Note: the PDK is modified. The flow below ran on IHP SG13G2 with a modified .lib file, in which the cells' delays, pin capacitances and power were randomly rescaled. The results are therefore not those of the original IHP SG13G2. The other PDK files (.lef, .gds, wire RC) are unchanged.

===== src/rtl/wrr_packet_arbiter_pkg.sv =====
// Shared defaults and types for the IMEM write-back packet arbiter.
package wrr_packet_arbiter_pkg;

  localparam int unsigned NUM_EDGE_PE         = 4;
  localparam int unsigned WB_ARB_NUM_REQS     = NUM_EDGE_PE + 1;
  localparam int unsigned WB_ARB_WEIGHT_W     = 3;
  localparam int unsigned WB_ARB_STARVE_LIMIT = 64;

  typedef logic [WB_ARB_NUM_REQS-1:0][WB_ARB_WEIGHT_W-1:0] wb_weights_t;

  typedef enum logic [0:0] {StIdle, StBusy} arb_state_e;

  function automatic int unsigned idx_width(input int unsigned n);
    return (n > 1) ? $clog2(n) : 1;
  endfunction

endpackage


===== src/rtl/wrr_select.sv =====
// Find-first-set starting at a rotating pointer, with wrap-around.
module wrr_select
  import wrr_packet_arbiter_pkg::*;
#(
  parameter int unsigned NumReqs = WB_ARB_NUM_REQS
) (
  input  logic [NumReqs-1:0]              cand_i,
  input  logic [idx_width(NumReqs)-1:0]   ptr_i,
  output logic [NumReqs-1:0]              grant_o,
  output logic                            found_o
);

  localparam int unsigned IdxW = idx_width(NumReqs);

  always_comb begin
    int unsigned      pos;
    logic [IdxW-1:0]  sel;
    grant_o = '0;
    found_o = 1'b0;
    for (int unsigned k = 0; k < NumReqs; k++) begin
      pos = 32'(ptr_i) + k;
      if (pos >= NumReqs) pos = pos - NumReqs;
      sel = IdxW'(pos);
      if (!found_o && cand_i[sel]) begin
        grant_o[sel] = 1'b1;
        found_o      = 1'b1;
      end
    end
  end

endmodule


===== src/rtl/wrr_packet_arbiter.sv =====
// Weighted round-robin packet arbiter with packet locking, a priority class
// and a starvation guard; grants are registered and switch without bubbles.
module wrr_packet_arbiter
  import wrr_packet_arbiter_pkg::*;
#(
  parameter int unsigned NUM_REQS     = WB_ARB_NUM_REQS,
  parameter int unsigned WEIGHT_W     = WB_ARB_WEIGHT_W,
  parameter int unsigned STARVE_LIMIT = WB_ARB_STARVE_LIMIT
) (
  input  logic                               clk,
  input  logic                               reset,
  input  logic [NUM_REQS-1:0]                reqs,
  input  logic [NUM_REQS-1:0]                eop,
  input  logic [NUM_REQS-1:0]                more,
  input  logic [NUM_REQS-1:0][WEIGHT_W-1:0]  weights,
  input  logic [NUM_REQS-1:0]                prio_mask,
  output logic [NUM_REQS-1:0]                grants,
  output logic                               grant_valid,
  output logic [idx_width(NUM_REQS)-1:0]     grant_idx,
  output logic                               starve_any
);

  localparam int unsigned IdxW = idx_width(NUM_REQS);
  localparam int unsigned WcW  = $clog2(STARVE_LIMIT + 1);

  typedef logic [IdxW-1:0] idx_t;

  arb_state_e                         st_q, st_d;
  logic [NUM_REQS-1:0]                grants_q, grants_d;
  idx_t                               idx_q, idx_d, ptr_q, ptr_d, win_idx;
  logic [WEIGHT_W-1:0]                cr_q, cr_d, win_weight;
  logic [NUM_REQS-1:0][WcW-1:0]       wc_q, wc_d;
  logic [NUM_REQS-1:0]                starving, cand;
  logic [NUM_REQS-1:0]                starve_oh, prio_oh, norm_oh, win_oh;
  logic                               starve_found, prio_found, norm_found;
  logic                               do_arb, keep_turn, starve_other;

  always_comb begin
    for (int i = 0; i < NUM_REQS; i++) begin
      starving[i] = (wc_q[i] == WcW'(STARVE_LIMIT));
      if (!reqs[i] || grants_q[i]) wc_d[i] = '0;
      else if (starving[i])        wc_d[i] = wc_q[i];
      else                         wc_d[i] = wc_q[i] + WcW'(1);
    end
  end

  assign starve_other = |(starving & ~grants_q);

  // Candidate set; at a packet boundary the holder competes only if it has more.
  always_comb begin
    cand      = reqs;
    do_arb    = 1'b0;
    keep_turn = 1'b0;
    case (st_q)
      StBusy: begin
        if (!reqs[idx_q]) begin
          do_arb = 1'b1;
        end else if (eop[idx_q]) begin
          if (more[idx_q] && (cr_q != '0) && !starve_other) begin
            keep_turn = 1'b1;
          end else begin
            cand[idx_q] = more[idx_q];
            do_arb      = 1'b1;
          end
        end
      end
      default: do_arb = 1'b1;
    endcase
  end

  // In BUSY the pointer sits at holder+1, so the holder is searched last.
  wrr_select #(.NumReqs(NUM_REQS)) u_sel_starve (
    .cand_i  (cand & starving),
    .ptr_i   (ptr_q),
    .grant_o (starve_oh),
    .found_o (starve_found)
  );

  wrr_select #(.NumReqs(NUM_REQS)) u_sel_prio (
    .cand_i  (cand & prio_mask),
    .ptr_i   (ptr_q),
    .grant_o (prio_oh),
    .found_o (prio_found)
  );

  wrr_select #(.NumReqs(NUM_REQS)) u_sel_norm (
    .cand_i  (cand),
    .ptr_i   (ptr_q),
    .grant_o (norm_oh),
    .found_o (norm_found)
  );

  always_comb begin
    if (starve_found)    win_oh = starve_oh;
    else if (prio_found) win_oh = prio_oh;
    else                 win_oh = norm_oh;
    win_idx = '0;
    for (int i = 0; i < NUM_REQS; i++) begin
      if (win_oh[i]) win_idx = idx_t'(i);
    end
    win_weight = weights[win_idx];
    if (win_weight == '0) win_weight = WEIGHT_W'(1);
  end

  always_comb begin
    st_d     = st_q;
    grants_d = grants_q;
    idx_d    = idx_q;
    ptr_d    = ptr_q;
    cr_d     = cr_q;
    if (keep_turn) cr_d = cr_q - WEIGHT_W'(1);
    if (do_arb) begin
      if (norm_found) begin
        st_d     = StBusy;
        grants_d = win_oh;
        idx_d    = win_idx;
        cr_d     = win_weight - WEIGHT_W'(1);
        ptr_d    = (win_idx == idx_t'(NUM_REQS - 1)) ? '0 : win_idx + idx_t'(1);
      end else begin
        st_d     = StIdle;
        grants_d = '0;
        idx_d    = '0;
      end
    end
  end

  always_ff @(posedge clk or posedge reset) begin
    if (reset) begin
      st_q     <= StIdle;
      grants_q <= '0;
      idx_q    <= '0;
      ptr_q    <= '0;
      cr_q     <= '0;
      wc_q     <= '0;
    end else begin
      st_q     <= st_d;
      grants_q <= grants_d;
      idx_q    <= idx_d;
      ptr_q    <= ptr_d;
      cr_q     <= cr_d;
      wc_q     <= wc_d;
    end
  end

  assign grants      = grants_q;
  assign grant_valid = |grants_q;
  assign grant_idx   = idx_q;
  assign starve_any  = |starving;

endmodule


===== config.mk =====
export PLATFORM = ihp-sg13g2
export DESIGN_NAME = wrr_packet_arbiter
export DESIGN_NICKNAME = d
export VERILOG_FILES = /design/src/rtl/wrr_packet_arbiter_pkg.sv /design/src/rtl/wrr_select.sv /design/src/rtl/wrr_packet_arbiter.sv
export SDC_FILE = /design/constraint.sdc
export NUM_CORES = 1
export LEC_CHECK = 0
export ABC_AREA = 1
export BUFFER_PORTS_ARGS = -buffer_cell sg13g2_buf_4
export CAP_MARGIN = 25
export CORE_MARGIN = 24
export CORE_UTILIZATION = 30
export CTS_CLUSTER_DIAMETER = 80
export DETAILED_ROUTE_END_ITERATION = 6
export GPL_TIMING_DRIVEN = 0
export HOLD_SLACK_MARGIN = 0.15
export LIB_FILES = /design/modified/sg13g2_stdcell_typ_1p20V_25C.lib
export PLACE_DENSITY = 0.52
export RECOVER_POWER = 25
export SETUP_SLACK_MARGIN = 0.05
export SLEW_MARGIN = 15
export SYNTH_ARGS = -nofsm -noshare
export SYNTH_HDL_FRONTEND = slang
export SYNTH_SLANG_ARGS = --single-unit

===== constraint.sdc =====
create_clock -name clk -period 2.3 [get_ports clk]
set_input_delay 0.115 -clock clk [delete_from_list [all_inputs] [get_ports clk]]
set_output_delay 0.115 -clock clk [all_outputs]
set_load 0.05 [all_outputs]

===== ihp-sg13g2_excerpts/config.mk =====
# From ihp-sg13g2/config.mk (excerpt)
# The design's config.mk overrides what is set with ?=.
export DONT_USE_CELLS += \
sg13g2_lgcp_1 \
sg13g2_sighold \
sg13g2_slgcp_1 \
sg13g2_dfrbp_2
export MIN_ROUTING_LAYER    ?= Metal2
export MAX_ROUTING_LAYER    ?= Metal5

===== ihp-sg13g2_excerpts/tech.lef =====
# From ihp-sg13g2/lef/sg13g2_tech.lef (excerpt)
LAYER Metal1
  TYPE ROUTING ;
  DIRECTION HORIZONTAL ;
  PITCH 0.42 ;
  WIDTH 0.16 ;
END Metal1
LAYER Metal2
  TYPE ROUTING ;
  DIRECTION VERTICAL ;
  PITCH 0.48 ;
  WIDTH 0.20 ;
END Metal2
LAYER Metal3
  TYPE ROUTING ;
  DIRECTION HORIZONTAL ;
  PITCH 0.42 ;
  WIDTH 0.20 ;
END Metal3
LAYER Metal4
  TYPE ROUTING ;
  DIRECTION VERTICAL ;
  PITCH 0.48 ;
  WIDTH 0.20 ;
END Metal4
LAYER Metal5
  TYPE ROUTING ;
  DIRECTION HORIZONTAL ;
  PITCH 0.42 ;
  WIDTH 0.20 ;
END Metal5
# From ihp-sg13g2/lef/sg13g2_stdcell.lef (excerpt)
SITE CoreSite
  CLASS CORE ;
  SIZE 0.48 BY 3.78 ;
END CoreSite

===== ihp-sg13g2_excerpts/setRC.tcl =====
# From ihp-sg13g2/setRC.tcl (excerpt)
# Resistance in kohm and capacitance in pF, per um of wire. Final timing uses extracted values instead.
set_layer_rc -layer Metal2 -resistance 2.53519E-03 -capacitance 1.69121E-04
set_layer_rc -layer Metal3 -resistance 1.54329E-03 -capacitance 1.82832E-04
set_layer_rc -layer Metal4 -resistance 6.31424E-04 -capacitance 1.66454E-04
set_layer_rc -layer Metal5 -resistance 6.84051E-04 -capacitance 8.57431E-05
set_wire_rc -signal -resistance 2.07259E-03 -capacitance 1.73072E-04
set_wire_rc -clock -resistance 2.48603E-03 -capacitance 1.44812E-04

===== ihp-sg13g2_excerpts/modified/cells.lib =====
/* Modified .lib (not the original IHP SG13G2 values) */
/* An excerpt, not the whole library; the values are the modified ones that the flow read. Cells:
   for some kinds of gate, the type with the most instances after synthesis (run 1). It also covers
   part of the worst setup path after layout (run 1). Delay tables are given for some arcs of that
   path, cut to the rows and columns near its slews and loads. The other tables are samples, cut to
   their first index points. Other cells, attributes and tables are omitted. */
/* /design/modified/sg13g2_stdcell_typ_1p20V_25C.lib (modified) */
library (sg13g2_stdcell_typ_1p20V_25C) {
  delay_model : table_lookup;
  capacitive_load_unit (1,pf);
  leakage_power_unit : "1pW";
  time_unit : "1ns";
  voltage_unit : "1V";
  nom_voltage : 1.2;
  power_lut_template (POWER_7x7ds1) {
    variable_1 : input_transition_time;
    variable_2 : total_output_net_capacitance;
  }
  lu_table_template (TIMING_DELAY_7x7ds1) {
    variable_1 : input_net_transition;
    variable_2 : total_output_net_capacitance;
  }
  power_lut_template (passive_POWER_7x1ds1) {
    variable_1 : input_transition_time;
  }
  cell (sg13g2_a21oi_1) {
    area : 9.072;
    cell_leakage_power : 303.364;
    pin (Y) {
      direction : "output";
      function : "!((A1*A2)+B1)";
    }
    pin (A1) {
      direction : "input";
      capacitance : 0.00358656;
    }
    pin (A2) {
      direction : "input";
      capacitance : 0.00362889;
    }
    pin (B1) {
      direction : "input";
      capacitance : 0.00342517;
    }
  }
  cell (sg13g2_a21oi_2) {
    area : 14.5152;
    pin (Y) {
      direction : "output";
      function : "!((A1*A2)+B1)";
      timing () {
        related_pin : "A1";
        timing_sense : negative_unate;
        timing_type : combinational;
        cell_rise (TIMING_DELAY_7x7ds1) {
          index_1 ("0.0186, 0.0966");
          index_2 ("0.001, 0.0468, 0.078");
          values ( \
            "0.0341514, 0.142816, 0.215202", \
            "0.0538383, 0.168714, 0.241468" \
          );
        }
      }
    }
    pin (A1) {
      direction : "input";
      capacitance : 0.00691752;
    }
    pin (A2) {
      direction : "input";
      capacitance : 0.00723553;
    }
    pin (B1) {
      direction : "input";
      capacitance : 0.00671173;
    }
  }
  cell (sg13g2_and2_1) {
    area : 9.072;
    cell_leakage_power : 313.751;
    pin (X) {
      direction : "output";
      function : "(A*B)";
      timing () {
        related_pin : "B";
        timing_sense : positive_unate;
        timing_type : combinational;
        cell_fall (TIMING_DELAY_7x7ds1) {
          index_1 ("0.0186, 0.0966, 0.174");
          index_2 ("0.001, 0.0234, 0.039");
          values ( \
            "0.0350235, 0.06724, 0.0872203", \
            "0.0554986, 0.0883597, 0.108422", \
            "0.0688913, 0.102521, 0.122651" \
          );
        }
      }
    }
    pin (A) {
      direction : "input";
      capacitance : 0.00355958;
    }
    pin (B) {
      direction : "input";
      capacitance : 0.00355057;
    }
  }
  cell (sg13g2_buf_1) {
    area : 7.2576;
    cell_leakage_power : 255.935;
    pin (X) {
      direction : "output";
      function : "A";
    }
    pin (A) {
      direction : "input";
      capacitance : 0.00239919;
    }
  }
  cell (sg13g2_buf_2) {
    area : 9.072;
    pin (X) {
      direction : "output";
      function : "A";
      timing () {
        related_pin : "A";
        timing_sense : positive_unate;
        timing_type : combinational;
        cell_fall (TIMING_DELAY_7x7ds1) {
          index_1 ("0.0186, 0.0966");
          index_2 ("0.001, 0.0468");
          values ( \
            "0.0384601, 0.0772178", \
            "0.0613171, 0.100894" \
          );
        }
      }
    }
    pin (A) {
      direction : "input";
      capacitance : 0.00277642;
    }
  }
  cell (sg13g2_dfrbpq_1) {
    area : 48.9888;
    cell_leakage_power : 796.405;
    pin (Q) {
      direction : "output";
      function : "IQ";
    }
    pin (CLK) {
      direction : "input";
      capacitance : 0.00271429;
      internal_power () {
        rise_power (passive_POWER_7x1ds1) {
          index_1 ("0.0186, 0.0966");
          values ( \
            "0.00784323, 0.00756895" \
          );
        }
      }
    }
    pin (D) {
      direction : "input";
      capacitance : 0.00139123;
    }
    pin (RESET_B) {
      direction : "input";
      capacitance : 0.00498493;
    }
    ff (IQ,IQN) {
      clear : "RESET_B'";
      clocked_on : "CLK";
      next_state : "D";
    }
  }
  cell (sg13g2_dfrbpq_2) {
    area : 50.8032;
    pin (Q) {
      direction : "output";
      function : "IQ";
      timing () {
        related_pin : "CLK";
        timing_sense : non_unate;
        timing_type : rising_edge;
        cell_fall (TIMING_DELAY_7x7ds1) {
          index_1 ("0.0186, 0.0966");
          index_2 ("0.001, 0.0468");
          values ( \
            "0.0967417, 0.132918", \
            "0.118536, 0.154671" \
          );
        }
      }
    }
    pin (CLK) {
      direction : "input";
      capacitance : 0.00272348;
    }
    pin (D) {
      direction : "input";
      capacitance : 0.00139481;
    }
    pin (RESET_B) {
      direction : "input";
      capacitance : 0.00502811;
    }
    ff (IQ,IQN) {
      clear : "RESET_B'";
      clocked_on : "CLK";
      next_state : "D";
    }
  }
  cell (sg13g2_inv_1) {
    area : 5.4432;
    cell_leakage_power : 144.277;
    pin (Y) {
      direction : "output";
      function : "!(A)";
      timing () {
        related_pin : "A";
        timing_sense : negative_unate;
        timing_type : combinational;
        cell_rise (TIMING_DELAY_7x7ds1) {
          index_1 ("0.0186, 0.0966");
          index_2 ("0.001, 0.0234, 0.039");
          values ( \
            "0.013984, 0.0577299, 0.0871332", \
            "0.0270867, 0.0866177, 0.117193" \
          );
        }
      }
    }
    pin (A) {
      direction : "input";
      capacitance : 0.00309685;
    }
  }
  cell (sg13g2_nand2_1) {
    area : 7.2576;
    cell_leakage_power : 135.68;
    pin (Y) {
      direction : "output";
      function : "!(A*B)";
      internal_power () {
        related_pin : "B";
        rise_power (POWER_7x7ds1) {
          index_1 ("0.0186, 0.0966");
          index_2 ("0.001, 0.0234, 0.039");
          values ( \
            "0.00205242, 0.00220766, 0.00218169", \
            "0.00189191, 0.00206443, 0.00206989" \
          );
        }
      }
    }
    pin (A) {
      direction : "input";
      capacitance : 0.00305909;
    }
    pin (B) {
      direction : "input";
      capacitance : 0.00315681;
    }
  }
  cell (sg13g2_nand3_1) {
    area : 9.072;
    pin (Y) {
      direction : "output";
      function : "!(A*B*C)";
      timing () {
        related_pin : "A";
        timing_sense : negative_unate;
        timing_type : combinational;
        cell_rise (TIMING_DELAY_7x7ds1) {
          index_1 ("0.0186, 0.0966, 0.174");
          index_2 ("0.001, 0.0234");
          values ( \
            "0.0189578, 0.0661465", \
            "0.0364777, 0.0979523", \
            "0.0451715, 0.123227" \
          );
        }
      }
    }
    pin (A) {
      direction : "input";
      capacitance : 0.00305256;
    }
    pin (B) {
      direction : "input";
      capacitance : 0.00319006;
    }
    pin (C) {
      direction : "input";
      capacitance : 0.00315792;
    }
  }
  cell (sg13g2_nor2_1) {
    area : 7.2576;
    cell_leakage_power : 140.141;
    pin (Y) {
      direction : "output";
      function : "!(A+B)";
      internal_power () {
        related_pin : "B";
        rise_power (POWER_7x7ds1) {
          index_1 ("0.0186, 0.0966, 0.174");
          index_2 ("0.001, 0.0234");
          values ( \
            "0.00182498, 0.00216632", \
            "0.00175682, 0.00195938", \
            "0.00188272, 0.00194131" \
          );
        }
      }
    }
    pin (A) {
      direction : "input";
      capacitance : 0.00434817;
    }
    pin (B) {
      direction : "input";
      capacitance : 0.00417426;
    }
  }
  cell (sg13g2_nor3_2) {
    area : 16.3296;
    pin (Y) {
      direction : "output";
      function : "!(A+B+C)";
      timing () {
        related_pin : "C";
        timing_sense : negative_unate;
        timing_type : combinational;
        cell_rise (TIMING_DELAY_7x7ds1) {
          index_1 ("0.0186, 0.0966");
          index_2 ("0.001, 0.0468");
          values ( \
            "0.0379643, 0.207891", \
            "0.0570125, 0.231928" \
          );
        }
      }
    }
    pin (A) {
      direction : "input";
      capacitance : 0.00823636;
    }
    pin (B) {
      direction : "input";
      capacitance : 0.00822507;
    }
    pin (C) {
      direction : "input";
      capacitance : 0.00796775;
    }
  }
  cell (sg13g2_o21ai_1) {
    area : 9.072;
    cell_leakage_power : 291.272;
    pin (Y) {
      direction : "output";
      function : "!((A1+A2)*B1)";
      timing () {
        related_pin : "A1";
        timing_sense : negative_unate;
        timing_type : combinational;
        cell_fall (TIMING_DELAY_7x7ds1) {
          index_1 ("0.0186, 0.0966");
          index_2 ("0.001, 0.0234");
          values ( \
            "0.0287325, 0.0876581", \
            "0.0453916, 0.109464" \
          );
        }
      }
    }
    pin (A1) {
      direction : "input";
      capacitance : 0.00468645;
    }
    pin (A2) {
      direction : "input";
      capacitance : 0.00464343;
    }
    pin (B1) {
      direction : "input";
      capacitance : 0.00446139;
    }
  }
  cell (sg13g2_xnor2_1) {
    area : 14.5152;
    cell_leakage_power : 319.418;
    pin (Y) {
      direction : "output";
      function : "!(A^B)";
      timing () {
        related_pin : "A";
        timing_sense : non_unate;
        timing_type : combinational;
        cell_rise (TIMING_DELAY_7x7ds1) {
          index_1 ("0.0186, 0.0966, 0.174");
          index_2 ("0.001, 0.0234");
          values ( \
            "0.0435169, 0.149132", \
            "0.0655502, 0.174866", \
            "0.0792378, 0.197094" \
          );
        }
      }
    }
    pin (A) {
      direction : "input";
      capacitance : 0.00545314;
    }
    pin (B) {
      direction : "input";
      capacitance : 0.00493566;
    }
  }
}

Results with the modified .lib:
Yosys cells after proc, flatten, opt, wreduce, memory -nomap -nowiden
Cells that the tools add are included.

operators by class
  reductions and logical operators = 49
  magnitude comparators = 18
  add/subtract/negate cells = 17
  eq/ne operators = 11
  mux-type cells = 122
  shifts and indexed selects = 0
  $mul = 0
  bitwise operators = 16
  div/mod/pow operators = 0

operators by type and width
  kind                                                                                  count
  5-bit 2-to-1 mux                                                                      22
  7-bit 2-to-1 mux                                                                      10
  5-bit OR                                                                              12
  1-bit binary-select mux with 3-bit select                                             18
  1-bit 2-to-1 mux                                                                      49
  3-bit 2-to-1 mux                                                                      15
  7-bit by 1-bit adder with 7-bit output (second input constant)                        5
  7-bit equality test (second input constant)                                           5
  3-bit by 4-bit less-than comparator with 1-bit output (second input constant)         7
  1-bit logical AND                                                                     20
  1-bit demux with 3-bit select                                                         6
  3-bit by 1-bit greater-or-equal comparator with 1-bit output (second input constant)  6
  1-bit logical NOT                                                                     18
  4-bit by 3-bit greater-or-equal comparator with 1-bit output (second input constant)  4
  5-bit AND                                                                             3
  5-bit OR reduction                                                                    3
  3-bit subtractor (second input constant)                                              5
  2-bit by 1-bit != test with 1-bit output (second input constant)                      5
  3-bit binary-select mux with 3-bit select                                             1
  3-bit by 2-bit adder with 4-bit output (second input constant)                        2
  3-bit by 1-bit subtractor with 3-bit output (second input constant)                   2
  5-bit bitwise mux                                                                     1
  1-bit logical OR                                                                      5
  5-bit inverter                                                                        1
  8 further kinds                                                                       8

storage, ports and cells
  latch bits = 0
  bits in registers = 50
  word-level logic and storage cells = 243
  bits of input ports = 37
  memory bits (writable) = 0
  memories kept = 0
  memory bits (read-only) = 0

Longest topological paths before layout
Gate-level depths: netlist (run 1).

  depth after elaboration = 38
  depth in mapped cells = 33

Cells and area by module
A second synthesis (run 1) with hierarchy kept.

unflattened totals
  cells, all modules = 781
  area, all modules = 8583.7 µm²

modules (own cells, without submodules)
  module                        cells each  seq. area each (µm²)  instances  area each (µm²)
  wrr_packet_arbiter            384         2400.5                1          5138.2
  wrr_select at u_sel_norm ...  134         0.0                   2          1161.2
  wrr_select at u_sel_starve    129         0.0                   1          1123.1

Worst setup path before layout (run 1)
OpenSTA, ideal clock, no wires.

  path type = reg2reg
  from = register idx_q[0], in the netlist grant_idx[0]
  to = register cr_q[1]
  library setup time = 0.065 ns
  clock period less this slack = 1.857 ns
  stages on the path, launching flop included = 29
  setup slack = 0.443 ns
  arrival = 1.792 ns
  cell sequence = dfrbpq_1 buf_8 inv_1 and2_2 nand2_1 nand3_1 nand2b_2 nand3_1 nand2_2 nor2_2 nand2_2 o21ai_1 nor2_1 o21ai_1 nor2_1 nand2_2 nor2b_2 nand2_1 nand3_1 nor2_2 nand2_2 nor2_2 nand2_1 o21ai_1 nand2_1 nand2_2 and3_2 o21ai_1 inv_1

on the way
  longest elaborated chain between the ends = 38
  elaborated cells on any way between the ends = 138
  classes of those cells = add/sub: 1; order compare: 2; mux: 93; bitwise: 14; reduce/logical: 28

RTL lines
  element                                                                                                                                                      line                       RTL
  start: declaration                                                                                                                                           wrr_packet_arbiter.sv:30   idx_t idx_q, idx_d, ptr_q, ptr_d, win_idx;
  start signal: assignment                                                                                                                                     wrr_packet_arbiter.sv:138  idx_q <= idx_d;
  3-bit by 4-bit less-than comparator with 1-bit output (implied by the code) or 3-bit by 1-bit greater-or-equal comparator with 1-bit output (tied branches)  wrr_packet_arbiter.sv:62   cand[idx_q] = more[idx_q];
  1-bit logical AND (implied by the code)                                                                                                                      wrr_packet_arbiter.sv:62
  1-bit 2-to-1 mux (implied by the code)                                                                                                                       wrr_packet_arbiter.sv:62
  1-bit demux with 3-bit select                                                                                                                                wrr_packet_arbiter.sv:62
  5-bit bitwise mux                                                                                                                                            wrr_packet_arbiter.sv:62
  5-bit 2-to-1 mux                                                                                                                                             wrr_packet_arbiter.sv:59   if (more[idx_q] && (cr_q != '0) && !starve_other) begin
  5-bit 2-to-1 mux                                                                                                                                             wrr_packet_arbiter.sv:58   end else if (eop[idx_q]) begin
  5-bit 2-to-1 mux                                                                                                                                             wrr_packet_arbiter.sv:56   if (!reqs[idx_q]) begin
  [23 not listed]                                                                                                                                              --
  3-bit binary-select mux with 3-bit select                                                                                                                    wrr_packet_arbiter.sv:101  win_weight = weights[win_idx];
  3-bit 2-to-1 mux (implied by the code)                                                                                                                       wrr_packet_arbiter.sv:101
  3-bit logical NOT                                                                                                                                            wrr_packet_arbiter.sv:102  if (win_weight == '0) win_weight = WEIGHT_W'(1);
  3-bit 2-to-1 mux                                                                                                                                             wrr_packet_arbiter.sv:102
  3-bit by 1-bit subtractor with 3-bit output                                                                                                                  wrr_packet_arbiter.sv:117  cr_d = win_weight - WEIGHT_W'(1);
  3-bit 2-to-1 mux                                                                                                                                             wrr_packet_arbiter.sv:113  if (norm_found) begin
  3-bit 2-to-1 mux (*)                                                                                                                                         wrr_packet_arbiter.sv:112  if (do_arb) begin
  named net cr_d[1]                                                                                                                                            wrr_packet_arbiter.sv:31   logic [WEIGHT_W-1:0] cr_q, cr_d, win_weight;
  end signal: assignment                                                                                                                                       wrr_packet_arbiter.sv:140  cr_q <= cr_d;
  end: declaration                                                                                                                                             wrr_packet_arbiter.sv:31

The timed path passes the listed nets; every way through them passes the cells marked *. The select of a mux whose other input is x is not followed.
A chain may end at the register's enable or synchronous reset.

Worst setup path after layout (run 1)
Same ends and word-level chain as after synthesis.

Cells and area after synthesis (run 1), for the excerpt's cell types
cells by type
  cell              count  area (µm²)
  nand2_1           161    1168.5
  nand3_1           91     825.6
  inv_1             80     435.5
  nor2_1            71     515.3
  dfrbpq_1          49     2400.5
  o21ai_1           49     444.5
  and2_1            23     208.7
  a21oi_1           12     108.9
  buf_1             6      43.5
  nor3_2            3      49.0
  xnor2_1           2      29.0
  buf_2             2      18.1
  a21oi_2           1      14.5
  other types (18)  129    1389.4
  total             679    7650.9

Slew, load and delay along the final worst setup path (run 1)
Loads are pin plus wire capacitance. Wire resistance can move a delay away from a plain table lookup.

launch
  path type = reg2reg
  launch clock arrival = 0.1028 ns

arcs
  cell             arc       edges         input wire delay (ns)  slew at the input (ns)  load (pF)  cell delay (ns)  output arrival (ns)
  dfrbpq_2         CLK to Q  rise to fall  0.0000                 0.0178                  0.0247     0.1151           0.2179
  buf_8            A to X    fall to fall  0.0002                 0.0292                  0.0120     0.0453           0.2634
  buf_2            A to X    fall to fall  0.0000                 0.0129                  0.0393     0.0686           0.3321
  nor3_2           C to Y    fall to rise  0.0009                 0.0456                  0.0106     0.0807           0.4137
  nand2_1          A to Y    rise to fall  0.0001                 0.0836                  0.0046     0.0493           0.4630
  and2_1           B to X    fall to fall  0.0000                 0.0357                  0.0100     0.0525           0.5155
  a21oi_2          A1 to Y   fall to rise  0.0001                 0.0232                  0.0217     0.0845           0.6001
  buf_2            A to X    rise to rise  0.0002                 0.0889                  0.0105     0.0659           0.6662
  nand3_1          B to Y    rise to fall  0.0001                 0.0221                  0.0045     0.0561           0.7224
  buf_4            A to X    fall to fall  0.0000                 0.0490                  0.0214     0.0574           0.7799
  nand3_1          A to Y    fall to rise  0.0002                 0.0196                  0.0049     0.0274           0.8075
  nand3_1          B to Y    rise to fall  0.0000                 0.0354                  0.0118     0.0924           0.8999
  [10 not listed]  --        --            --                     --                      --         --               --
  nand2_1          A to Y    fall to rise  0.0001                 0.0439                  0.0043     0.0297           1.5329
  nand2_1          A to Y    rise to fall  0.0000                 0.0236                  0.0074     0.0436           1.5764
  nand2_2          B to Y    fall to rise  0.0001                 0.0496                  0.0407     0.0714           1.6480
  buf_2            A to X    rise to rise  0.0014                 0.0723                  0.0101     0.0604           1.7097
  nand2b_1         B to Y    rise to fall  0.0001                 0.0212                  0.0041     0.0384           1.7482
  and2_1           B to X    fall to fall  0.0000                 0.0281                  0.0041     0.0420           1.7903
  nand2_1          A to Y    fall to rise  0.0000                 0.0137                  0.0040     0.0220           1.8123
  nand2_1          A to Y    rise to fall  0.0000                 0.0227                  0.0055     0.0372           1.8496
  o21ai_1          A1 to Y   fall to rise  0.0000                 0.0360                  0.0145     0.1044           1.9540
  and3_2           A to X    rise to rise  0.0001                 0.1068                  0.0120     0.0979           2.0520
  o21ai_1          A1 to Y   rise to fall  0.0001                 0.0289                  0.0044     0.0399           2.0920
  inv_1            A to Y    fall to rise  0.0000                 0.0282                  0.0020     0.0176           2.1097

end of the path
  arrival = 2.1097 ns
  data required time = 2.3389 ns
  setup slack = 0.2292 ns

Results with the modified .lib:
==> key figures, run 1 <==
Global routing
  – First-pass GRT wire length: between 30 and 40 mm
  – Gr usage total: 0.05920
  – Grt ovf: 0
  – Vias in the first global route: approximately 4800
  – Initial antenna violation count: 0
  – Pin count of the biggest net entering global routing: 9

Synthesis
  – Seq cells post-synth: 49
  – Net Count, Synth: slightly above 700
  – Seq/Total Area, Yosys: 0.3137
  – Synth cell types: 31
  – Synth top area cells: dfrbpq_1 31%, nand2_1 15%, nand3_1 11%, nor2_1 6.7%, o21ai_1 5.8%
  – Yosys synthesis warning count: 1
  – Top cell type's share of synthesized area: 0.3137
  – Mapped Avg Cell Area: about 11 sq um
  – Dominant cell type by area after synthesis: dfrbpq_1
  – Syn Std Cell Area: roughly 7700 sq um
  – Mapped Cells: a little under 700

STA
  – Worst slew pin tran: roughly 250 ps
  – Clock skew: between 3 and 4 ps
  – Pins over their fanout limit: 0
  – Max-slew headroom: 0.9000
  – Final Hold Viols: 0
  – FMAX: just under 500 MHz
  – Worst hold-check slack: 161.7 ps
  – Period minus WS final: roughly 2100 ps
  – Setup Viol. Count Final: 0
  – Pins over their slew limit: 0
  – RSZ-0062 raised after global routing: false
  – Setup WS post-layout: ~230 ps
  – Fin crit share: 0.9003

Pwr
  – Pleak: ~2300 nW
  – Clock share of power: 0.096
  – Logic gate share of total power: 0.706
  – Switch share: 0.5228
  – Tot Pwr: approximately 5.5 mW
  – Switching power: 2.867 mW
  – Max VDD drop: between 7 and 8 mV
  – Cell Int Power: between 2 and 3 mW
  – Pwr Density: 597.2 nW/um^2
  – Reg power frac: 0.198

Drt
  – Routed len/inst: approximately 23 um
  – WL final: around 19 mm
  – Initial DRC count: roughly 230
  – DRC viols: 0
  – Vias/cell: 5.962
  – Via Count: roughly 5000
  – DRT antenna net count: 0
  – 1st-pass router iterations: 4

Hold path
  – Worst Min Path Start: wc_q[34]
  – Worst Hold Class: flip-flop to flip-flop

Finish
  – Nets: 850
  – Share of layout cells above drive strength 1: 0.1589
  – Antenna Cells: 0
  – Layout Utilization: 0.3718
  – Reg area: around 2400 sq um
  – Area of the multi-input gates: between 4000 and 5000 sq um
  – Area added between synthesis and finish: 20.01%
  – Commonest non-fill, non-tap cell in the layout: nand2_1
  – Layout Cells excl Fill: between 800 and 900
  – Fill cells: 1701
  – Most frequent cells in the layout: 154 x nand2_1, 91 x nand3_1, 80 x inv_1

CTS
  – Max H-tree Level: 3
  – Clock sink count: between 40 and 50
  – Clock transition at the registers of the reported paths: 20 ps
  – CTS Root Cell: buf_8
  – CTS tree: done
  – # hold bufs at CTS: 0
  – CTS buffer count: 9
  – Clk buf depth: 2
  – Clock latency on the worst-skew pair: 110 ps

Setup path
  – Critical path class: flip-flop to flip-flop
  – Worst Path Buf+Inv: 7
  – Crit path launch: grant_idx[0]
  – Most used cell, CP: nand2_1
  – Critical Path RT: approximately 2300 ps
  – Worst Setup End Kind: flip-flop
  – Top delay family on crit path: simple AND/OR/NAND/NOR gates
  – Slowest cell on crit path: dfrbpq_2
  – Reg2reg start: grant_idx[0]
  – Critical path peak fanout: 8
  – Setup crit start kind: flip-flop
  – Worst path max stage delay: 120 ps
  – WP data arrival: around 2100 ps

Floorplanning
  – Die Y: 207.7 um
  – Die Area: 43140 sq um
  – Placeable Area: roughly 25000 sq um
  – Boundary Pins: 47
  – Starting Density: 0.3098
  – Die width: 207.7 um
  – Tap cells: 0
  – Row count: just over 40

Placed design
  – # port buffers: 46
  – Dpl cells: roughly 740
  – Pre-CTS WS: -60.39 ps
  – Final HPWL DP: between 15 and 20 mm
  – Final GP Congestion: slightly below 0.5

Flow run
  – Maxcap violations: 0

Run status
  – Outcome: finished clean
routing by layer:
metal / up-vias / GRT usage / wire [um] / share of wire
Metal1: 2525 / - / - / -
Metal5: - / 0 / 4 / 0.00021
Metal4: 4 / 0.0006182 / 609 / 0.032
Metal3: 111 / 0.09569 / 8658 / 0.45
Metal2: 2237 / 0.1459 / 9875 / 0.52
per-stage QoR:
step	cell area [sq um]	TNS (ps)
floorplan	7651	0
global placement	8319	0
detailed placement	8450	-124.4
CTS	8803	0
global route	9183	0
finish	9183	0
layout make-up:
cell class | instances | share of cell area
clock buffers | 16 | 0.03003
inverters | 84 | 0.05137
multi-input cells | 534 | 0.5106
plain buffers | 12 | 0.01600
flip-flops and latches | 49 | 0.2616
repair buffers | 123 | 0.1304
power by group through the flow:
stage | clock network, mW | registers, mW | logic, mW
3_5_place_dp | 0 | 1.09 | 3.52
6_report | 0.524 | 1.09 | 3.87
2_1_floorplan | 0 | 1.14 | 2.62
3_3_place_gp | 0 | 1.09 | 3.45
4_1_cts | 0.533 | 1.09 | 3.63
5_1_grt | 0.566 | 1.10 | 4.34
final timing paths:
check | endpoint | slack (ps) | cells past startpoint
worst max-delay path | cr_q[1] | 230 | 33
worst min-delay path | wc_q[34] | 160 | 1
worst max register to register | cr_q[1] | 230 | 33
worst min register to register | wc_q[34] | 160 | 1
max in group asynchronous | wc_q[22] | 1610 | 6
min in group asynchronous | ptr_q[1] | 320 | 3
sequential cells by signal, summed over array words and instances (netlist names):
name and count:
grant_idx 2, ptr_q 3, cr_q 3, st_q 1, grants 5, wc_q 35
timing repair:
| item | in CTS | in global routing |
|---|---|---|
| setup buffers | 9 | 50 |
| pin swaps | 3 | 19 |
| gates cloned | 0 | 0 |
| endpoints found under the setup margin | 3 | 3 |
| gates resized for setup | 2 | 16 |
cell families after synthesis:
group,after synthesis,share of synthesized area
xor+xnor,2,0.003794
compound gates,75,0.09314
buf+inv,96,0.08087
flops,49,0.3137
simple gates,457,0.5084
synthesized netlist by cell type:
library cell,number
nand2_2,14
dfrbpq_1,49
a22oi_1,11
a21oi_2,1
and3_1,8
nor3_2,3
nor2b_2,5
buf_8,3
buf_4,1
and2_2,2
nand2b_2,3
nand2b_1,13
nor2_1,71
xnor2_1,2
inv_2,2
nor2b_1,7
and3_2,2
inv_1,80
a21oi_1,12
nor3_1,33
nand4_1,9
nand2_1,161
o21ai_1,49
inv_4,2
nand3_1,91
buf_1,6
buf_2,2
a21o_1,2
and2_1,23
nor2_2,9
nand3b_1,3
(Power assumes the default switching activity.)
==> run 2, diff against run 1 <==
--- a/config.mk
+++ b/config.mk
@@ -9,13 +9,14 @@
 export BUFFER_PORTS_ARGS = -buffer_cell sg13g2_buf_4
 export CAP_MARGIN = 25
 export CORE_MARGIN = 24
-export CORE_UTILIZATION = 30
+export CORE_UTILIZATION = 61
+export CTS_BUF_LIST = sg13g2_buf_16
 export CTS_CLUSTER_DIAMETER = 80
 export DETAILED_ROUTE_END_ITERATION = 6
 export GPL_TIMING_DRIVEN = 0
 export HOLD_SLACK_MARGIN = 0.15
 export LIB_FILES = /design/modified/sg13g2_stdcell_typ_1p20V_25C.lib
-export PLACE_DENSITY = 0.52
+export PLACE_DENSITY = 0.89
 export RECOVER_POWER = 25
 export SETUP_SLACK_MARGIN = 0.05
 export SLEW_MARGIN = 15
Results with the modified .lib:
==> run 2 against run 1 <==
Net effect:
- via count is 2.9% higher
- global-route usage is 3.4 points higher
- clock power is 47% higher
- non-clock buffer count is 26 lower
- register-to-register slack worse by 40 ps
- sequential share of layout area is 0.11 points higher
- die area is 41% lower
- combinational power is 5% lower
- count of clock-buffer cells in the layout is 7 lower
- total power is 1.1% higher
- largest cell class unchanged
- first-iteration DRC count is 100% higher
- clock skew is 2.8 ps higher
==> key figures, run 2 (synthesis results as in run 1) <==
Run status
  – Outcome: finished clean (unchanged)

STA
  – Setup WS post-layout: 194.1 ps (was 229.2 ps)
  – Fin crit share: 0.9156 (was 0.9003)
  – Pins over their fanout limit: 0 (unchanged)
  – Period minus WS final: 2106 ps (was 2071 ps)
  – FMAX: 474.9 MHz (was 482.9 MHz)
  – Max-slew headroom: 0.8924 (was 0.9000)
  – Clock skew: 6.714 ps (was 3.880 ps)
  – Final Hold Viols: 0 (unchanged)
  – Pins over their slew limit: 0 (unchanged)
  – Worst slew pin tran: 269.7 ps (was 250.9 ps)
  – Setup Viol. Count Final: 0 (unchanged)
  – Worst hold-check slack: 159.5 ps (was 161.7 ps)

CTS
  – CTS buffer count: 9 (unchanged)
  – Clock sink count: 49 (unchanged)
  – Max H-tree Level: 3 (unchanged)
  – CTS Root Cell: buf_16 (was buf_8)
  – CTS tree: done (unchanged)
  – Clk buf depth: 2 (unchanged)
  – Clock latency on the worst-skew pair: 100 ps (was 110 ps)
  – Clock transition at the registers of the reported paths: 20 ps (about the same)

Finish
  – Fill cells: 539 (was 1701)
  – Most frequent cells in the layout: 155 x nand2_1, 91 x nand3_1, 87 x inv_1 (was 154 x nand2_1, 91 x nand3_1, 80 x inv_1)
  – Antenna Cells: 0 (unchanged)
  – Share of layout cells above drive strength 1: 0.1376 (was 0.1589)
  – Area added between synthesis and finish: 19.42% (was 20.01%)
  – Commonest non-fill, non-tap cell in the layout: nand2_1 (unchanged)
  – Area of the multi-input gates: 4667 sq um (was 4688 sq um)
  – Max reg flops: 35 (unchanged)
  – Reg with most FFs: wc_q (unchanged)
  – Reg area: 2400 sq um (was 2402 sq um)
  – Nets: 824 (was 850)
  – Design area: 9137 sq um (was 9183 sq um)

Setup path
  – WP data arrival: 2140 ps (was 2110 ps)
  – Worst Setup End Kind: flip-flop (unchanged)
  – Flop2flop setup slack: 190 ps (was 230 ps)
  – Setup crit start kind: flip-flop (unchanged)
  – R2R Path End: cr_q[1] (unchanged)
  – Reg2reg path depth: 31 (was 33)
  – Crit path launch: grant_idx[0] (unchanged)
  – Top delay family on crit path: simple AND/OR/NAND/NOR gates (unchanged)
  – Worst Path Buf+Inv: 6 (was 7)
  – Worst path max stage delay: 140 ps (was 120 ps)
  – Most used cell, CP: nand2_1 (unchanged)
  – Critical Path RT: 2330 ps (was 2340 ps)
  – Reg2reg start: grant_idx[0] (unchanged)
  – Critical path class: flip-flop to flip-flop (unchanged)
  – Slowest cell on crit path: nor2_2 (was dfrbpq_2)
  – Critical path peak fanout: 8 (unchanged)

Floorplanning
  – Boundary Pins: 47 (unchanged)
  – Die Area: 25600 sq um (was 43140 sq um)
  – Tap cells: 0 (unchanged)
  – Starting Density: 0.6464 (was 0.3098)
  – Die width: 160.0 um (was 207.7 um)
  – Row count: 28 (was 41)
  – Die Y: 160.0 um (was 207.7 um)
  – Placeable Area: 11840 sq um (was 24700 sq um)

Hold path
  – Worst Hold Class: flip-flop to flip-flop (unchanged)
  – Worst-case hold path end point: wc_q[6] (was wc_q[34])
  – Hold path cells: 1 (unchanged)
  – Worst Min Path Start: wc_q[6] (was wc_q[34])

Drt
  – DRT antenna net count: 0 (unchanged)
  – WL final: 18.09 mm (was 19.15 mm)
  – 1st-pass router iterations: 5 (was 4)
  – Initial DRC count: 465 (was 232)
  – Via Count: 5017 (was 4877)
  – Routed len/inst: 22.84 um (was 23.41 um)
  – Vias/cell: 6.335 (was 5.962)
  – DRC viols: 0 (unchanged)

Placed design
  – Pre-CTS WS: 85.93 ps (was -60.39 ps)
  – Placed cell areas: 8457 sq um (was 8450 sq um)
  – Final HPWL DP: 14.10 mm (was 15.41 mm)
  – # port buffers: 46 (unchanged)
  – Final GP Congestion: 0.5454 (was 0.4964)

Global routing
  – Initial antenna violation count: 0 (unchanged)
  – Pin count of the biggest net entering global routing: 9 (unchanged)
  – Vias in the first global route: 4539 (was 4775)
  – Gr usage total: 0.09341 (was 0.05920)
  – Grt ovf: 0 (unchanged)
  – First-pass GRT wire length: 28.50 mm (was 30.05 mm)

Flow run
  – Maxcap violations: 0 (unchanged)

Pwr
  – Pwr Density: 606.8 nW/um^2 (was 597.2 nW/um^2)
  – Pleak: 497.5 nW (was 2344 nW)
  – Max VDD drop: 6.608 mV (was 7.721 mV)
[run 2: through the flow]
| step | utilization | total power [mW] | TNS [ps] | cells |
|---|---|---|---|---|
| floorplan | - | 3.761 | 0 | 679 |
| finish | 0.7719 | 5.544 | 0 | 792 |
| CTS | 0.7521 | 5.304 | 0 | 760 |
| detailed placement | 0.7144 | 4.510 | 0 | 744 |
| global route | 0.7719 | 5.951 | -12.82 | 792 |
| global placement | 0.7028 | 4.354 | 0 | 725 |
[run 2: worst max path at each step]
stage / end / depth (start not counted)
floorplan: cr_q[1] / 28
global placement: cr_q[1] / 26
detailed placement: cr_q[1] / 29
CTS: cr_q[1] / 27
global route: cr_q[0] / 31
finish: cr_q[1] / 31
[run 2: per-layer routing]
layer | share of wire | vias to the layer above | track usage | wire length, um
Metal1 | - | 2475 | - | -
Metal2 | 0.50 | 2244 | 0.2470 | 8998
Metal3 | 0.42 | 294 | 0.1363 | 7609
Metal4 | 0.081 | 4 | 0.003133 | 1471
Metal5 | 0.00066 | - | 0 | 12
[run 2: power breakdown]
| group | internal [mW] | switching [mW] |
|---|---|---|
| sequential | 1.02 | 0.0680 |
| clock | 0.494 | 0.278 |
| combinational | 1.20 | 2.49 |
[run 2: timing repair]
item                                    in CTS  in global routing
endpoints found under the setup margin       0                  3
hold buffers                                 0                  0
setup buffers                                0                 32
gates resized for setup                      0                 10
[run 2: cell type report]
type / instances / share of cell area
multi-input cells: 534 / 0.5107
flip-flops and latches: 49 / 0.2627
repair buffers: 97 / 0.1100
inverters: 84 / 0.05163
clock buffers: 9 / 0.04468
plain buffers: 12 / 0.01608
clock inverters: 7 / 0.004170
==> run 3, diff against run 2 <==
--- a/config.mk
+++ b/config.mk
@@ -5,18 +5,19 @@
 export SDC_FILE = /design/constraint.sdc
 export NUM_CORES = 1
 export LEC_CHECK = 0
-export ABC_AREA = 1
 export BUFFER_PORTS_ARGS = -buffer_cell sg13g2_buf_4
 export CAP_MARGIN = 25
+export CELL_PAD_IN_SITES_DETAIL_PLACEMENT = 1
+export CELL_PAD_IN_SITES_GLOBAL_PLACEMENT = 1
 export CORE_MARGIN = 24
-export CORE_UTILIZATION = 61
+export CORE_UTILIZATION = 47
 export CTS_BUF_LIST = sg13g2_buf_16
 export CTS_CLUSTER_DIAMETER = 80
 export DETAILED_ROUTE_END_ITERATION = 6
 export GPL_TIMING_DRIVEN = 0
 export HOLD_SLACK_MARGIN = 0.15
 export LIB_FILES = /design/modified/sg13g2_stdcell_typ_1p20V_25C.lib
-export PLACE_DENSITY = 0.89
+export PLACE_DENSITY = 0.88
 export RECOVER_POWER = 25
 export SETUP_SLACK_MARGIN = 0.05
 export SLEW_MARGIN = 15
Results with the modified .lib:
==> run 3 against run 2 <==
Net effect:
- the run now ends with setup timing unresolved
- clock power increased by 3.6%
- core utilization down 14 points
- worst setup slack got worse by 380 ps
- via count grew 54%
- flip-flop and latch count is the same
- worst hold slack better by 54 ps
- critical path depth unchanged
- final area increased by 31%
- non-clock buffer count is 157 higher
- critical path type unchanged
==> key figures, run 3 <==
Run status
  – Outcome: complete, but fails checks (was finished clean)
  – Violated checks: setup timing

Finish
  – Fill cells: 1381 (was 539)
  – Layout Utilization: 0.6342 (was 0.7719)
  – Nets: 991 (was 824)
  – Commonest non-fill, non-tap cell in the layout: buf_1 (was nand2_1)
  – Antenna Cells: 0 (unchanged)
  – Most frequent cells in the layout: 159 x buf_1, 86 x nor2_1, 57 x nand2_1 (was 155 x nand2_1, 91 x nand3_1, 87 x inv_1)
  – Max reg flops: 35 (unchanged)
  – Share of layout cells above drive strength 1: 0.1773 (was 0.1376)
  – Area added between synthesis and finish: 31.80% (was 19.42%)
  – Design area: 11970 sq um (was 9137 sq um)
  – Reg with most FFs: wc_q (unchanged)

Placed design
  – Final GP Congestion: 0.5504 (was 0.5454)
  – Placed cell areas: 10040 sq um (was 8457 sq um)
  – # port buffers: 43 (was 46)
  – Final HPWL DP: 22.86 mm (was 14.10 mm)

Synthesis
  – Seq/Total Area, Yosys: 0.2643 (was 0.3137)
  – Most common cell in the netlist: nor2_1 (was nand2_1)
  – Top cells by count, synth: 93 x nor2_1, 62 x nand2_1, 49 x buf_1, 49 x dfrbpq_1, 49 x nand3_1 (was 161 x nand2_1, 91 x nand3_1, 80 x inv_1)
  – Yosys synthesis warning count: 1 (unchanged)
  – Net Count, Synth: 773 (was 716)
  – Mapped Avg Cell Area: 12.34 sq um (was 11.27 sq um)
  – Top cell type's share of synthesized area: 0.2643 (was 0.3137)
  – Syn Std Cell Area: 9083 sq um (was 7651 sq um)
  – Synth cell types: 35 (was 31)
  – Top FF cell, synth: dfrbpq_1 (unchanged)
  – Seq cells post-synth: 49 (unchanged)
  – Mapped Cells: 736 (was 679)
  – Dominant cell type by area after synthesis: dfrbpq_1 (unchanged)
  – Synth top area cells: dfrbpq_1 26%, nor2_1 7.4%, nand2_1 5.0%, nand3_1 4.9%, a21oi_1 4.5% (was dfrbpq_1 31%, nand2_1 15%, nand3_1 11%, nor2_1 6.7%, o21ai_1 5.8%)

Floorplanning
  – Boundary Pins: 47 (unchanged)
  – Die width: 187.0 um (was 160.0 um)
  – Tap cells: 0 (unchanged)
  – Placeable Area: 18880 sq um (was 11840 sq um)
  – Starting Density: 0.4812 (was 0.6464)
  – Die Y: 187.0 um (was 160.0 um)
  – Die Area: 34970 sq um (was 25600 sq um)
  – Row count: 36 (was 28)

Global routing
  – Initial antenna violation count: 0 (unchanged)
  – First-pass GRT wire length: 49.76 mm (was 28.50 mm)
  – Grt ovf: 0 (unchanged)
  – Gr usage total: 0.1266 (was 0.09341)
  – Pin count of the biggest net entering global routing: 9 (unchanged)
  – Vias in the first global route: 6681 (was 4539)

Drt
  – WL final: 39.44 mm (was 18.09 mm)
  – DRC viols: 0 (unchanged)
  – DRT antenna net count: 0 (unchanged)
  – Routed len/inst: 41.13 um (was 22.84 um)
  – 1st-pass router iterations: 5 (unchanged)
  – Via Count: 7731 (was 5017)
  – Vias/cell: 8.062 (was 6.335)
  – Initial DRC count: 1129 (was 465)

STA
  – FMAX: 402.6 MHz (was 474.9 MHz)
  – Max-slew headroom: 0.8355 (was 0.8924)
  – Clock skew: 3.343 ps (was 6.714 ps)
  – Setup WS post-layout: -184.1 ps (was 194.1 ps)
  – Pins over their fanout limit: 0 (unchanged)
  – Setup Viol. Count Final: 3 (was 0)
  – Worst slew pin tran: 412.4 ps (was 269.7 ps)
  – Period minus WS final: 2484 ps (was 2106 ps)
  – Final Hold Viols: 0 (unchanged)
  – Pins over their slew limit: 0 (unchanged)
  – Fin crit share: 1.080 (was 0.9156)
  – RSZ-0062 raised after global routing: true

Pwr
  – Pwr Density: 616.1 nW/um^2 (was 606.8 nW/um^2)
  – Max VDD drop: 10.83 mV (was 6.608 mV)
  – Pleak: 877.7 nW (was 497.5 nW)

Setup path
  – Reg2reg path depth: 31 (unchanged)
  – Most used cell, CP: buf_2 (was nand2_1)
  – Reg2reg start: grant_idx[1] (was grant_idx[0])
  – Setup crit start kind: flip-flop (unchanged)
  – Critical path peak fanout: 8 (unchanged)
  – Slowest cell on crit path: nor3_1 (was nor2_2)
  – Top delay family on crit path: buffers and inverters (was simple AND/OR/NAND/NOR gates)
  – Critical Path RT: 2330 ps (about the same)
  – Worst path max stage delay: 190 ps (was 140 ps)
  – WP data arrival: 2510 ps (was 2140 ps)
  – Worst Path Buf+Inv: 17 (was 6)
  – CP Depth: 31 (unchanged)
  – Crit path launch: grant_idx[1] (was grant_idx[0])
  – Critical path class: flip-flop to flip-flop (unchanged)
  – Worst Setup End Kind: flip-flop (unchanged)

CTS
  – CTS Root Cell: buf_16 (unchanged)
  – Clock sink count: 49 (unchanged)
  – Clk buf depth: 2 (unchanged)
  – Clock transition at the registers of the reported paths: 10 ps (was 20 ps)
  – Clock latency on the worst-skew pair: 100 ps (about the same)
  – Max H-tree Level: 3 (unchanged)
  – CTS buffer count: 9 (unchanged)
  – # hold bufs at CTS: 0 (unchanged)
  – CTS tree: done (unchanged)

Hold path
  – Worst Min Path Start: wc_q[21] (was wc_q[6])
  – Worst Hold Class: flip-flop to flip-flop (unchanged)
  – Hold path cells: 1 (unchanged)

Flow run
  – Maxcap violations: 0 (unchanged)
==> run 3: cell types whose count changed in the layout (fill, tap and decap cells not counted), moves of 19 or more <==
cell	before	now
a21o_1	2	21
a21oi_1	12	34
a221oi_1	0	22
a22oi_1	11	30
buf_1	60	159
buf_2	4	42
inv_1	87	36
nand2_1	155	57
nand3_1	91	49
==> run 3: metal layers <==
layer / routed length (um) / up-vias / global-route usage
Metal4: 7289 / 93 / 0.03114
Metal3: 14130 / 894 / 0.1731
Metal1: - / 3116 / -
Metal5: 593 / - / 0.001532
Metal2: 17430 / 3628 / 0.3215
==> run 3: cell type report <==
class | count | area (sq um) | share of cell area
multi-input cells | 597 | 6225 | 0.5200
flip-flops and latches | 49 | 2404 | 0.2008
repair buffers | 207 | 2154 | 0.1799
plain buffers | 59 | 566.1 | 0.04729
clock buffers | 9 | 408.2 | 0.03410
inverters | 31 | 176.0 | 0.01470
clock inverters | 7 | 38.10 | 0.003183
==> run 3: metrics by stage <==
| step | worst slack (ps) | cells | power [mW] | TNS [ps] | hold WS (ps) |
|---|---|---|---|---|---|
| 2_1_floorplan | 111.7 | 736 | 3.962 | 0 | 174.2 |
| 3_3_place_gp | -239.0 | 779 | 4.895 | -656.8 | 185.8 |
| 3_5_place_dp | -483.3 | 825 | 5.120 | -1735 | 191.7 |
| 4_1_cts | 51.84 | 891 | 6.286 | 0 | 203.0 |
| 5_1_grt | -229.9 | 959 | 7.680 | -663.6 | 227.9 |
| 6_report | -184.1 | 959 | 7.376 | -522.1 | 213.3 |
==> run 3: worst paths after layout <==
| check | slack, ps | endpoint |
|---|---|---|
| worst max-delay path | -180 | cr_q[2] |
| worst min-delay path | 210 | wc_q[21] |
| worst max register to register | -180 | cr_q[2] |
| worst min register to register | 210 | wc_q[21] |
| max in group asynchronous | 1510 | wc_q[12] |
| min in group asynchronous | 360 | wc_q[26] |
==> run 3: kinds of logic (layout without fill, tap and decap cells) <==
logic type / count (synthesis) / in the layout / share of synthesized area
XOR/XNOR: 32 / 32 / 0.05115
multiplexers: 12 / 12 / 0.02837
AND/OR/NAND/NOR: 388 / 388 / 0.3886
flip-flops: 49 / 49 / 0.2643
buffers and inverters: 90 / 313 / 0.07392
AO/OA/AOI/OAI: 165 / 165 / 0.1937
==> run 3: timing repair <==
action                                  4_1_cts  5_1_grt
gates resized for setup                      49       57
endpoints found under the setup margin       10        4
setup buffers                                50       68
pin swaps                                    30       42
==> run 3: power by group <==
| part | switching [mW] | internal [mW] |
|---|---|---|
| clock | 0.305 | 0.494 |
| combinational | 3.63 | 1.79 |
| sequential | 0.118 | 1.03 |
| total | 4.06 | 3.32 |
